$ cat config.mk
export PLATFORM = asap7
export DESIGN_NAME = preg_freelist
export DESIGN_NICKNAME = d
export VERILOG_FILES = /design/src/rtl/preg_freelist.sv
export SDC_FILE = /design/constraint.sdc
export NUM_CORES = 1
export LEC_CHECK = 0
export BUFFER_PORTS_ARGS = -buffer_cell BUFx2_ASAP7_75t_R
export CORE_UTILIZATION = 40
export CORNER = BC
export DETAILED_ROUTE_END_ITERATION = 12
export SLEW_MARGIN = 0
export SYNTH_ARGS = -nofsm -noshare
export SYNTH_HDL_FRONTEND = slang
export SYNTH_SLANG_ARGS = --single-unit
export TNS_END_PERCENT = 50
$ cat constraint.sdc
# times in ps, capacitances in fF
create_clock -name clk -period 610 [get_ports clk]
set_clock_uncertainty 5 [all_clocks]
set_input_delay 122 -clock clk [delete_from_list [all_inputs] [get_ports clk]]
set_output_delay 122 -clock clk [all_outputs]
set_load 3 [all_outputs]
$ cat src/rtl/preg_freelist.sv
// Physical register free list: a ring of preg numbers with up to two pops and
// two releases per cycle, plus per-branch head checkpoints for squash recovery.
module preg_freelist #(
    parameter int unsigned NUM_PREGS              = 64,
    parameter int unsigned MAX_PREDICT_DEPTH      = 4,
    localparam int unsigned PREG_W                 = $clog2(NUM_PREGS),
    localparam int unsigned PTR_W                  = PREG_W + 1,
    localparam int unsigned MAX_PREDICT_DEPTH_BITS = $clog2(MAX_PREDICT_DEPTH) + 1
) (
    input  logic                              clk,
    input  logic                              reset,
    input  logic [1:0]                        alloc_req,
    output logic                              stalled,
    output logic [PREG_W-1:0]                 preg1,
    output logic [PREG_W-1:0]                 preg2,
    input  logic                              free1,
    input  logic [PREG_W-1:0]                 free1_addr,
    input  logic                              free2,
    input  logic [PREG_W-1:0]                 free2_addr,
    input  logic                              checkpoint,
    input  logic [MAX_PREDICT_DEPTH_BITS-1:0] checkpoint_tag,
    input  logic                              freelist_branch_shootdown,
    input  logic [MAX_PREDICT_DEPTH_BITS-1:0] freelist_shootdown_branch_tag,
    output logic [PTR_W-1:0]                  free_count
);

    localparam int unsigned TAG_W      = MAX_PREDICT_DEPTH_BITS;
    localparam int unsigned CKPT_IDX_W = (MAX_PREDICT_DEPTH > 1) ? $clog2(MAX_PREDICT_DEPTH) : 1;

    logic [PREG_W-1:0]     ring [NUM_PREGS];
    logic [PTR_W-1:0]      ckpt [MAX_PREDICT_DEPTH];
    logic [PTR_W-1:0]      head;
    logic [PTR_W-1:0]      tail;

    logic [PREG_W-1:0]     head_idx;
    logic [PREG_W-1:0]     head_idx_p1;
    logic [PREG_W-1:0]     tail_idx;
    logic [PREG_W-1:0]     tail_idx_p1;

    logic                  shoot_valid;
    logic                  ckpt_valid;
    logic                  pop;
    logic [CKPT_IDX_W-1:0] shoot_idx;
    logic [CKPT_IDX_W-1:0] ckpt_idx;
    logic [PTR_W-1:0]      head_pop;
    logic [PTR_W-1:0]      head_next;
    logic [PTR_W-1:0]      tail_next;
    logic [PTR_W-1:0]      avail;
    logic                  push1;
    logic                  push2;
    logic [1:0]            push_n;
    logic [PTR_W:0]        count_after_push;
    logic                  overflow;
    logic                  push_ok;

    // A tag is meaningful only in 1..MAX_PREDICT_DEPTH; anything else is a no-op.
    function automatic logic tag_ok(input logic [TAG_W-1:0] tag);
        return (tag != '0) && (tag <= TAG_W'(MAX_PREDICT_DEPTH));
    endfunction

    // Allocation view: head and head+1 entries, stall judged on the registered count.
    assign head_idx    = head[PREG_W-1:0];
    assign head_idx_p1 = head_idx + PREG_W'(1);
    assign tail_idx    = tail[PREG_W-1:0];
    assign tail_idx_p1 = tail_idx + PREG_W'(1);
    assign preg1       = ring[head_idx];
    assign preg2       = ring[head_idx_p1];
    assign stalled     = free_count < PTR_W'(alloc_req);

    // Next head/tail: shootdown overrides pop and checkpoint, pushes always proceed.
    always_comb begin
        shoot_valid = freelist_branch_shootdown && tag_ok(freelist_shootdown_branch_tag);
        shoot_idx   = CKPT_IDX_W'(freelist_shootdown_branch_tag - TAG_W'(1));
        ckpt_valid  = checkpoint && !shoot_valid && tag_ok(checkpoint_tag);
        ckpt_idx    = CKPT_IDX_W'(checkpoint_tag - TAG_W'(1));

        pop       = (alloc_req != 2'd0) && !stalled && !shoot_valid;
        head_pop  = head + (pop ? PTR_W'(alloc_req) : '0);
        head_next = shoot_valid ? ckpt[shoot_idx] : head_pop;

        push1  = free1 && (free1_addr != '0);
        push2  = free2 && (free2_addr != '0);
        push_n = {1'b0, push1} + {1'b0, push2};

        // Capacity is judged against the head as it will be after this cycle.
        avail            = tail - head_next;
        count_after_push = {1'b0, avail} + (PTR_W + 1)'(push_n);
        overflow         = (push_n != 2'd0) && (count_after_push > (PTR_W + 1)'(NUM_PREGS - 1));
        push_ok          = (push_n != 2'd0) && !overflow;
        tail_next        = push_ok ? tail + PTR_W'(push_n) : tail;
    end

    always_ff @(posedge clk) begin
        if (reset) begin
            head       <= '0;
            tail       <= PTR_W'(NUM_PREGS - 1);
            free_count <= PTR_W'(NUM_PREGS - 1);
        end else begin
            head       <= head_next;
            tail       <= tail_next;
            free_count <= tail_next - head_next;
        end
    end

    // Ring contents; the last slot resets to 0 and lies outside the initial free range.
    always_ff @(posedge clk) begin
        if (reset) begin
            for (int i = 0; i < int'(NUM_PREGS); i++) begin
                ring[i] <= PREG_W'(i + 1);
            end
        end else if (push_ok) begin
            if (push1) begin
                ring[tail_idx] <= free1_addr;
            end
            if (push2) begin
                ring[push1 ? tail_idx_p1 : tail_idx] <= free2_addr;
            end
        end
    end

    // Branch checkpoints capture the post-pop head.
    always_ff @(posedge clk) begin
        if (reset) begin
            for (int i = 0; i < int'(MAX_PREDICT_DEPTH); i++) begin
                ckpt[i] <= '0;
            end
        end else if (ckpt_valid) begin
            ckpt[ckpt_idx] <= head_pop;
        end
    end

    always @(posedge clk) begin
        if (!reset) begin
            assert (alloc_req != 2'd3)
                else $error("preg_freelist: alloc_req=3 is not a legal request");
            assert (!overflow)
                else $warning("preg_freelist: free list overflow, release dropped");
        end
    end

endmodule

# == After elaboration in Yosys (flattened, before gate mapping) ==
# Memories as Yosys holds them, arrays and structs flattened. A register that Yosys moved wholly into a read port is not among the register bits.
# Index checks and enable logic that the tools add are counted.
# word_totals
regBits,21
mem_bits_rw,412
out_inout_bits,20
elab_cells,69
memories,2
# memory_table
memory,words,width,read_ports,rd_clocked_by_memory_dff,wr,line,text
ring,64,6,2,1,64,30,logic [PREG_W-1:0] ring [NUM_PREGS];
ckpt,4,7,1,0,4,31,logic [PTR_W-1:0] ckpt [MAX_PREDICT_DEPTH];
# classes
n_addsub,10
magnitude_cmp,4
muxes,27
reduce_logical,23
# op_table
operator,n
$mux 6,6
$mux 7,3
$mux 1,16
$add 7x2->7,2
$sub 7x7->7,2
$add 6x1->6 const B,2
$reduce_bool 6->1,2
$reduce_or 6->1,2
$logic_and 1x1->1,11
$add 7x2->8,1
$gt 8x6->1 const B,1
$lt 7x2->1,1
$reduce_or 7->1,1
$le 3x3->1 const B,2
$reduce_bool 3->1,2
$mux 2,2
$reduce_bool 2->1,2
$sub 2x1->2 const B,2
$logic_not 1->1,3
$add 1x1->2,1

# == Depth between registers and ports, before layout ==
# Gate-level depths: netlist (run 1).
# depth
ltp_word,19
mapped_depth,23
mapped_depth_nobuf,21

# == Worst setup path after synthesis (run 1) ==
# No wires, ideal clock.
# synth_path
path_kind,input port to flip-flop
from,in freelist_shootdown_branch_tag[0]
to,mem ring[23][4] (netlist name)
setup_ps,14.9
arrival_time_ps,605.7
setup_slack_ps,-15.6
cell_stages,23
cell_sequence,BUFx6f OAI21x1 AND3x4 BUFx6f AOI211x1 INVx1 FAx1 AO21x1 BUFx2 FAx1 OA21x2 AO21x1 NAND3x1 AO21x2 XOR2x2 AND4x1 BUFx6f AND3x4 AND3x1 BUFx3 NOR3x2 AO222x2 INVx2
# synth_rtl
item,line,text
"start, declared",23,"input logic [MAX_PREDICT_DEPTH_BITS-1:0] freelist_shootdown_branch_tag,"
"end, declared",30,

# == Final worst setup path (run 1) ==
# layout_path
from,reg head[0]
to,out preg2[2]
# layout_via
elab_chain_len,2
# layout_lines
item,line,text
"start, declared",32,logic [PTR_W-1:0] head;
"start signal, assigned",99,head <= head_next;
$add 6x1->6,63,assign head_idx_p1 = head_idx + PREG_W'(1);
$mem_v2 64x6,--,
"end, declared",15,"output logic [PREG_W-1:0] preg2,"
# Every way passes these cells.

==> results.txt, run 1 <==
At the end of routability-driven placement, the weighted congestion stood at 0.6350. Across every metal layer, demand over resource in global routing totals 0.1447. The master cell of the clock root buffer is BUFx8_ASAP7_75t_R.

The worst hold path belongs to the class reg -> reg. The Yosys warning count is 1. The maximum fanout along the worst path came out at 73. The post-detailed-route via-to-cell ratio is 10.26.

The number of nets with antenna violations after routing is 0. The initial standard-cell utilization of the core is 0.4042. The tree built by TritonCTS fans out to 433 sinks. The final design instance area without fill came out at roughly 420 um2. After detailed routing, the wire length on M2 is 5136 um. Summed over all nets, wire length on M3 after detailed routing comes to 6842 um. The depth of the CTS H-tree is 1. The post-layout net count is 3,199. The hold violation total from the final report is 0. The post-synth design cell area is 413.1 um2. The top flip-flop cell by instance count after synthesis is DFFHQNx1_ASAP7_75t_R.

The number of hold buffers added after CTS was 0. The synthesized instance count is 3,303. In this run the deepest clock path goes through 3 buffers. The signal arrival time at the worst endpoint came out at 472 ps. When the netlist entered floorplanning its net count stood at 3,332. The number of endpoints failing setup at the final stage came out at 0. STA classifies the critical path startpoint as a register.

The floorplan die area came out at 0.001165 mm2. For the pin with the worst max-slew slack, the measured transition is 249.7 ps. Measured along the y axis, the die boundary spans 34.14 um. The required time at the worst-slack endpoint came out at 483 ps. The clock edge transition at the registers on the reported setup and hold paths came out at 14 ps. The share of cells above drive strength 1 is 0.3818.

The post-detailed-placement cell area came out at 411.6 um2. The analysis attributes to cell leakage a power of 291.9 nW. Of the synthesized area, sequential elements account for 0.3057. The critical path is of the reg -> out type.

Dividing total power by cell area gives a power density of 8169 mW/mm2. IR analysis of the VDD net gives a maximum drop of 4261 uV. The flow ran to the end, and the final reports show no timing, DRC or antenna violations. The count of cell types in the netlist came out at 54. The final standard cell utilization of the core is 0.4153. The number of design rule violations left after detail routing is 0. The post-detailed-routing wire length came out at 14,790 um.

The layout overhead on the synthesized area is 2.732%. The total vias in the final route came out at 35,770. Detailed placement ended at an HPWL of ~9500 um. The register bit total from synthesis is 433. The critical path capture point type is a primary output.

The core region is 0.001022 mm2. The final global-route overflow total came out at 0. The total clock buffers created by CTS is 26. Leaving out fill and tap cells, the most frequent cell in the layout is INVx1_ASAP7_75t_R. The first routing iteration left around 1,200 violations.

The number of slew-limit violations in the final report was 0. The number of antenna diodes in the final layout is 0. The number of global-route vias before repair is 28,820. The M4 wire length is 2400 um. The die is around 34 um wide. The post-detailed-route wirelength per cell came out at 4.242 um. Entering global routing, the biggest net connects roughly 80 pins.

Each instance of the synthesized netlist takes up on average about 0.13 um2. The minimum clock period came out at about 600 ps. Max-cap violations in this run came to 0. The highest attainable clock frequency is 1669 MHz. The number of cell rows is between 100 and 150.

The port buffer count is 45. Setup repair after global routing left no endpoint under its margin. The pre-antenna-repair detailed-routing pass consisted of 5 iterations. The library cells used most frequently in the layout, excluding fill and tap cells, are INVx1_ASAP7_75t_R (439), DFFHQNx1_ASAP7_75t_R (430), OA211x2_ASAP7_75t_R (341). Pin placement for this block handled 46 I/O pins.

The proportion of synthesized flip-flops having asynchronous set or reset came out at 0. The CTS tree is built. The first global-routing pass estimated 19,990 um of wire.

In the finished design, the share of the clock period the worst path needs comes to 0.9822. The clock latency at the later pin of the worst-skew pair came out at 82 ps. The worst slew margin relative to its limit is 0.2198.
## metrics by stage
stage	hold WS [ps]	std cells	worst slack, ps	TNS, ps	power [mW]
detailed placement	33.71	3437	-3.903	-22.90	2.475
CTS	33.96	3485	12.09	0	3.429
global route	34.65	3486	3.242	0	3.512
finish	33.96	3486	10.88	0	3.467
global placement	33.37	3437	1.267	0	2.478
floorplan	32.56	3303	-1.740	-3.376	2.251
## report_power, final
group	switching (mW)	leakage (nW)	internal [mW]	total, mW
Clock	0.427	12.3	0.563	0.991
Sequential	0.0563	63.4	1.17	1.22
Combinational	0.743	216	0.508	1.25
## critical path, stage by stage (launching register included)
cell,delay (ps)
DFFHQNx3_ASAP7_75t_R,68
INVx2_ASAP7_75t_R,13
BUFx6f_ASAP7_75t_R,21
NAND2x1_ASAP7_75t_R,80
BUFx3_ASAP7_75t_R,34
OA22x2_ASAP7_75t_R,20
OA211x2_ASAP7_75t_R,20
OR3x1_ASAP7_75t_R,15
AOI21x1_ASAP7_75t_R,7
OR3x1_ASAP7_75t_R,26
AND3x1_ASAP7_75t_R,15
AO21x1_ASAP7_75t_R,19
BUFx2_ASAP7_75t_R,19
## kinds of logic (layout without fill, tap and decap cells)
group | Yosys count | count (layout) | synth area share
AOI/OAI and AO/OA | 1140 | 1140 | 0.3689
xor gates and xnor gates | 26 | 26 | 0.01013
DFF | 433 | 433 | 0.3057
adders and majority gates | 7 | 7 | 0.002753
and+or+nand+nor | 950 | 950 | 0.2095
buffers and inverters | 747 | 634 | 0.1031
## layer usage
layer / track usage / part of all wire / up-vias
M2: 0.3444 / 0.35 / 19780
M6: 0.0007436 / 0.0012 / 0
M4: 0.05584 / 0.16 / 313
M3: 0.2828 / 0.46 / 3616
M5: 0.02291 / 0.026 / 14
M1: - / - / 12050
M7: 0 / 0 / -
## synth_stat cells (14+ instances only)
| library cell | count | area, um2 |
|---|---|---|
| AND2x2_ASAP7_75t_R | 127 | 11.11 |
| AND3x1_ASAP7_75t_R | 108 | 9.448 |
| AO21x1_ASAP7_75t_R | 159 | 13.91 |
| AO221x1_ASAP7_75t_R | 37 | 5.395 |
| AO222x2_ASAP7_75t_R | 151 | 26.42 |
| AO32x1_ASAP7_75t_R | 14 | 1.633 |
| AOI21x1_ASAP7_75t_R | 55 | 6.415 |
| BUFx2_ASAP7_75t_R | 269 | 19.61 |
| DFFHQNx1_ASAP7_75t_R | 433 | 126.3 |
| INVx1_ASAP7_75t_R | 443 | 19.38 |
| NAND2x1_ASAP7_75t_R | 325 | 28.43 |
| NOR2x1_ASAP7_75t_R | 81 | 7.086 |
| OA211x2_ASAP7_75t_R | 341 | 39.77 |
| OA21x2_ASAP7_75t_R | 66 | 6.736 |
| OA222x2_ASAP7_75t_R | 210 | 36.74 |
| OAI21x1_ASAP7_75t_R | 57 | 6.648 |
| OR2x2_ASAP7_75t_R | 39 | 3.412 |
| OR3x1_ASAP7_75t_R | 194 | 16.97 |
| OR4x1_ASAP7_75t_R | 17 | 1.735 |
| XNOR2x2_ASAP7_75t_R | 21 | 3.368 |
## registers in the layout, indices dropped and copies added, names as in the netlist
register / count
tail: 7
head: 7
ckpt: 28
free_count: 7
ring: 384
## layout make-up
type | instances | area, um2
clock buffer | 43 | 11.98
clock inverter | 5 | 0.4520
fill | 5107 | 597.6
inverter | 453 | 20.02
multi-input combinational | 2123 | 244.3
sequential | 433 | 126.4
tap | 296 | 8.631
timing repair buffer | 133 | 12.63
## timing repair
item	4_1_cts	5_1_grt
setup buffers	0	0
gates resized for setup	0	1
setup endpoints to repair	0	2
## final timing paths
kind | startpoint | endpoint | slack [ps] | cells after the start
hold / removal | ring[1][1] | ring[1][1] | 34 | 1
setup / recovery | head[0] | preg2[2] | 11 | 12
hold reg to reg | ring[1][1] | ring[1][1] | 34 | 1
setup reg to reg | head[0] | ring[15][2] | 70 | 19
Power figures use the tool's default switching activity.
==> inputs of run 2 (changes only) <==
- BUFFER_PORTS_ARGS: -buffer_cell BUFx2_ASAP7_75t_R -> -buffer_cell BUFx4_ASAP7_75t_R
- SETUP_SLACK_MARGIN: not set -> 20.0
- SLEW_MARGIN: 0 -> 20
==> run 2 against run 1 <==
  * Routed wire length decreased by 0.71%
  * Non-clock buffer count grew 23
  * Final cell count increased by 0.57%
  * Total power decreased by 2.3%
  * Via count is 0.30% lower
  * Critical endpoint is now preg2[3]
  * Largest power group unchanged
==> results.txt, run 2 (synthesized netlist as in run 1, its figures left out) <==
Including well taps, the total number of placed cells is 3,455. The post-detailed-route wirelength per cell came out at 4.187 um. The post-route setup TNS is 0 ps.

At the end of routability-driven placement, the weighted congestion stood at 0.6398. The post-route worst setup slack came out at approximately 26 ps. Counting the buffers created by CTS gives 25.

The slew at the pin closest to its max-slew limit is between 200 and 300 ps. The placeable core area came out at 0.001022 mm2. The worst setup path is captured at a primary output. The port buffer count came out at 45. The total vias in the final route is 35,660. VDD sags by at most 3132 uV.

The maximum number of pins on one net before global-route repair came out at 95. The minimum clock period is 584.3 ps. The HPWL reported at the end of detailed placement is ~9500 um.

The global-route usage over all layers came out at 0.1441. The signal arrival time at the worst endpoint came out at 457 ps. The setup path with the least slack is of type reg -> out.

The library cell used most frequently in the layout, excluding fill and tap cells, is INVx1_ASAP7_75t_R. The die height is 34.14 um. Of the available clock period, the critical path in the final layout requires 0.9579. The top cell types in the final layout, fill and taps aside, are INVx1_ASAP7_75t_R (438), DFFHQNx1_ASAP7_75t_R (430), OA211x2_ASAP7_75t_R (341).

The post-layout net count came out at ~3,200. The maximum cell stage delay along the critical path is a little over 70 ps. The first routing iteration left 1,387 violations. The hold violation total from the final report came out at 0.

The fill cell instance count of the final layout is 5,110. After clock tree synthesis, the clock-pin slew on the worst setup and hold paths is 15 ps. The largest registers in the layout are ring (384), ckpt (28). The number of clock sinks seen by CTS came out at 433.

In this run the power density over the cells is around 8000 mW/mm2. Data on the critical path is required at its endpoint by 483 ps. The floorplan die area came out at 0.001165 mm2. The highest attainable clock frequency came out at 1711 MHz.

The path class of the tightest hold or removal check is reg -> reg. The worst slew margin relative to its limit is 0.2033. The repair_antennas step left the layout with diodes totalling 0. The critical path goes through INVx2 -> BUFx6f -> NAND2x2 -> OA22x2 -> OA211x2 -> OR3x1 -> AO21x1 -> OA211x2 -> OR3x1 -> OAI21x1 -> BUFx4.

The final global-route overflow total is 0. The tightest hold path in the finished design has a slack of 35.82 ps. The die width is about 34 um.

The kind of launch point of the worst setup path is a register. The clock tree buffer depth is 3. The number of endpoints failing setup at the final stage came out at 0. Measured on the finished design, the core utilization comes to 0.4188. Row generation in the floorplan step produced 118 rows. The post-detailed-route via-to-cell ratio came out at about 10.

The post-route non-filler standard cell count came out at 3,506. The post-detailed-routing wire length came out at 14,680 um. Setup repair after global routing left no endpoint under its margin. The number of design rule violations left after detail routing came out at 0. The number of nets with antenna violations after routing is 0. Of all nets on the critical path, the largest fanout is 73. Summing all multi-input logic gate instances after layout gives between 200 and 250 um2. The storage element area came out at 126.4 um2.

The share of cells above drive strength 1 came out at 0.3960. The largest individual stage delay along the critical path comes from the cell DFFHQNx3_ASAP7_75t_R. The number of slew-limit violations in the final report came to 0. In this run the number of H-tree levels came out at 1. The worst slack at placement is 0.3357 ps. The number of global-route vias before repair is 29,100. The run finished with clean final reports. Relative to the synthesized area, the layout overhead comes to 3.607%.

The cell sitting at the root of the clock tree is a BUFx8_ASAP7_75t_R. The register with the most flip-flops in the layout has ~380 of them. The number of detailed-routing iterations run before antenna repair is 5. The number of hold-repair buffers added at the cts stage came out at 0.

TritonCTS built the clock tree. The initial standard-cell utilization of the core is 0.4042. The clock latency at the later pin of the worst-skew pair came out at 80 ps. Ranked by flip-flop count, first place goes to ring. The max-capacitance violation count is 0. The number of I/O pins is 46. The global-route wire length before repair came out at around 20,000 um. The leakage power summed over all cells came out at 296.9 nW.
[run 2: through the flow]
stage	total power [mW]	cell area, um2
2_1_floorplan	2.263	415.7
3_3_place_gp	2.498	416.4
3_5_place_dp	2.496	416.4
4_1_cts	3.352	427.1
5_1_grt	3.438	428.0
6_report	3.386	428.0
[run 2: final timing paths]
check	startpoint	end	slack, ps	cells past startpoint
min	ring[1][1]	ring[1][1]	36	1
max	head[0]	preg2[3]	26	11
max reg2reg	head[0]	ring[27][4]	83	17
min reg2reg	ring[1][1]	ring[1][1]	36	1
[run 2: cell type report]
| cell class | instances | share of cell area |
|---|---|---|
| timing repair buffer | 156 | 0.03655 |
| sequential | 433 | 0.2952 |
| multi-input combinational | 2123 | 0.5762 |
| clock buffer | 38 | 0.02344 |
| clock inverter | 7 | 0.001567 |
| tap | 296 | 0.02017 |
| inverter | 453 | 0.04681 |
[run 2: critical path: cells and delay by family (launching register included)]
family / cells / cell delay (ps)
compound gates: 5 / 110
buf+inv: 3 / 62
flops: 1 / 71
simple gates: 3 / 79
[run 2: power by group]
group	switching (mW)	internal, mW
Combinational	0.746	0.527
Clock	0.419	0.471
Sequential	0.0548	1.17
Total	1.22	2.17
[run 2: timing repair]
item,CTS,global route
setup endpoints to repair,3,7
setup buffers,0,6
resized for setup,1,5
[run 2: routing by layer]
metal / part of all wire / routed length (um) / GRT usage / vias to the layer above
M7: 0 / 0 / 0 / -
M6: 0.00048 / 7 / 0 / 0
M5: 0.032 / 476 / 0.02895 / 6
M4: 0.15 / 2180 / 0.05112 / 296
M3: 0.47 / 6868 / 0.2866 / 3352
M2: 0.35 / 5148 / 0.3359 / 19920
M1: - / - / - / 12090
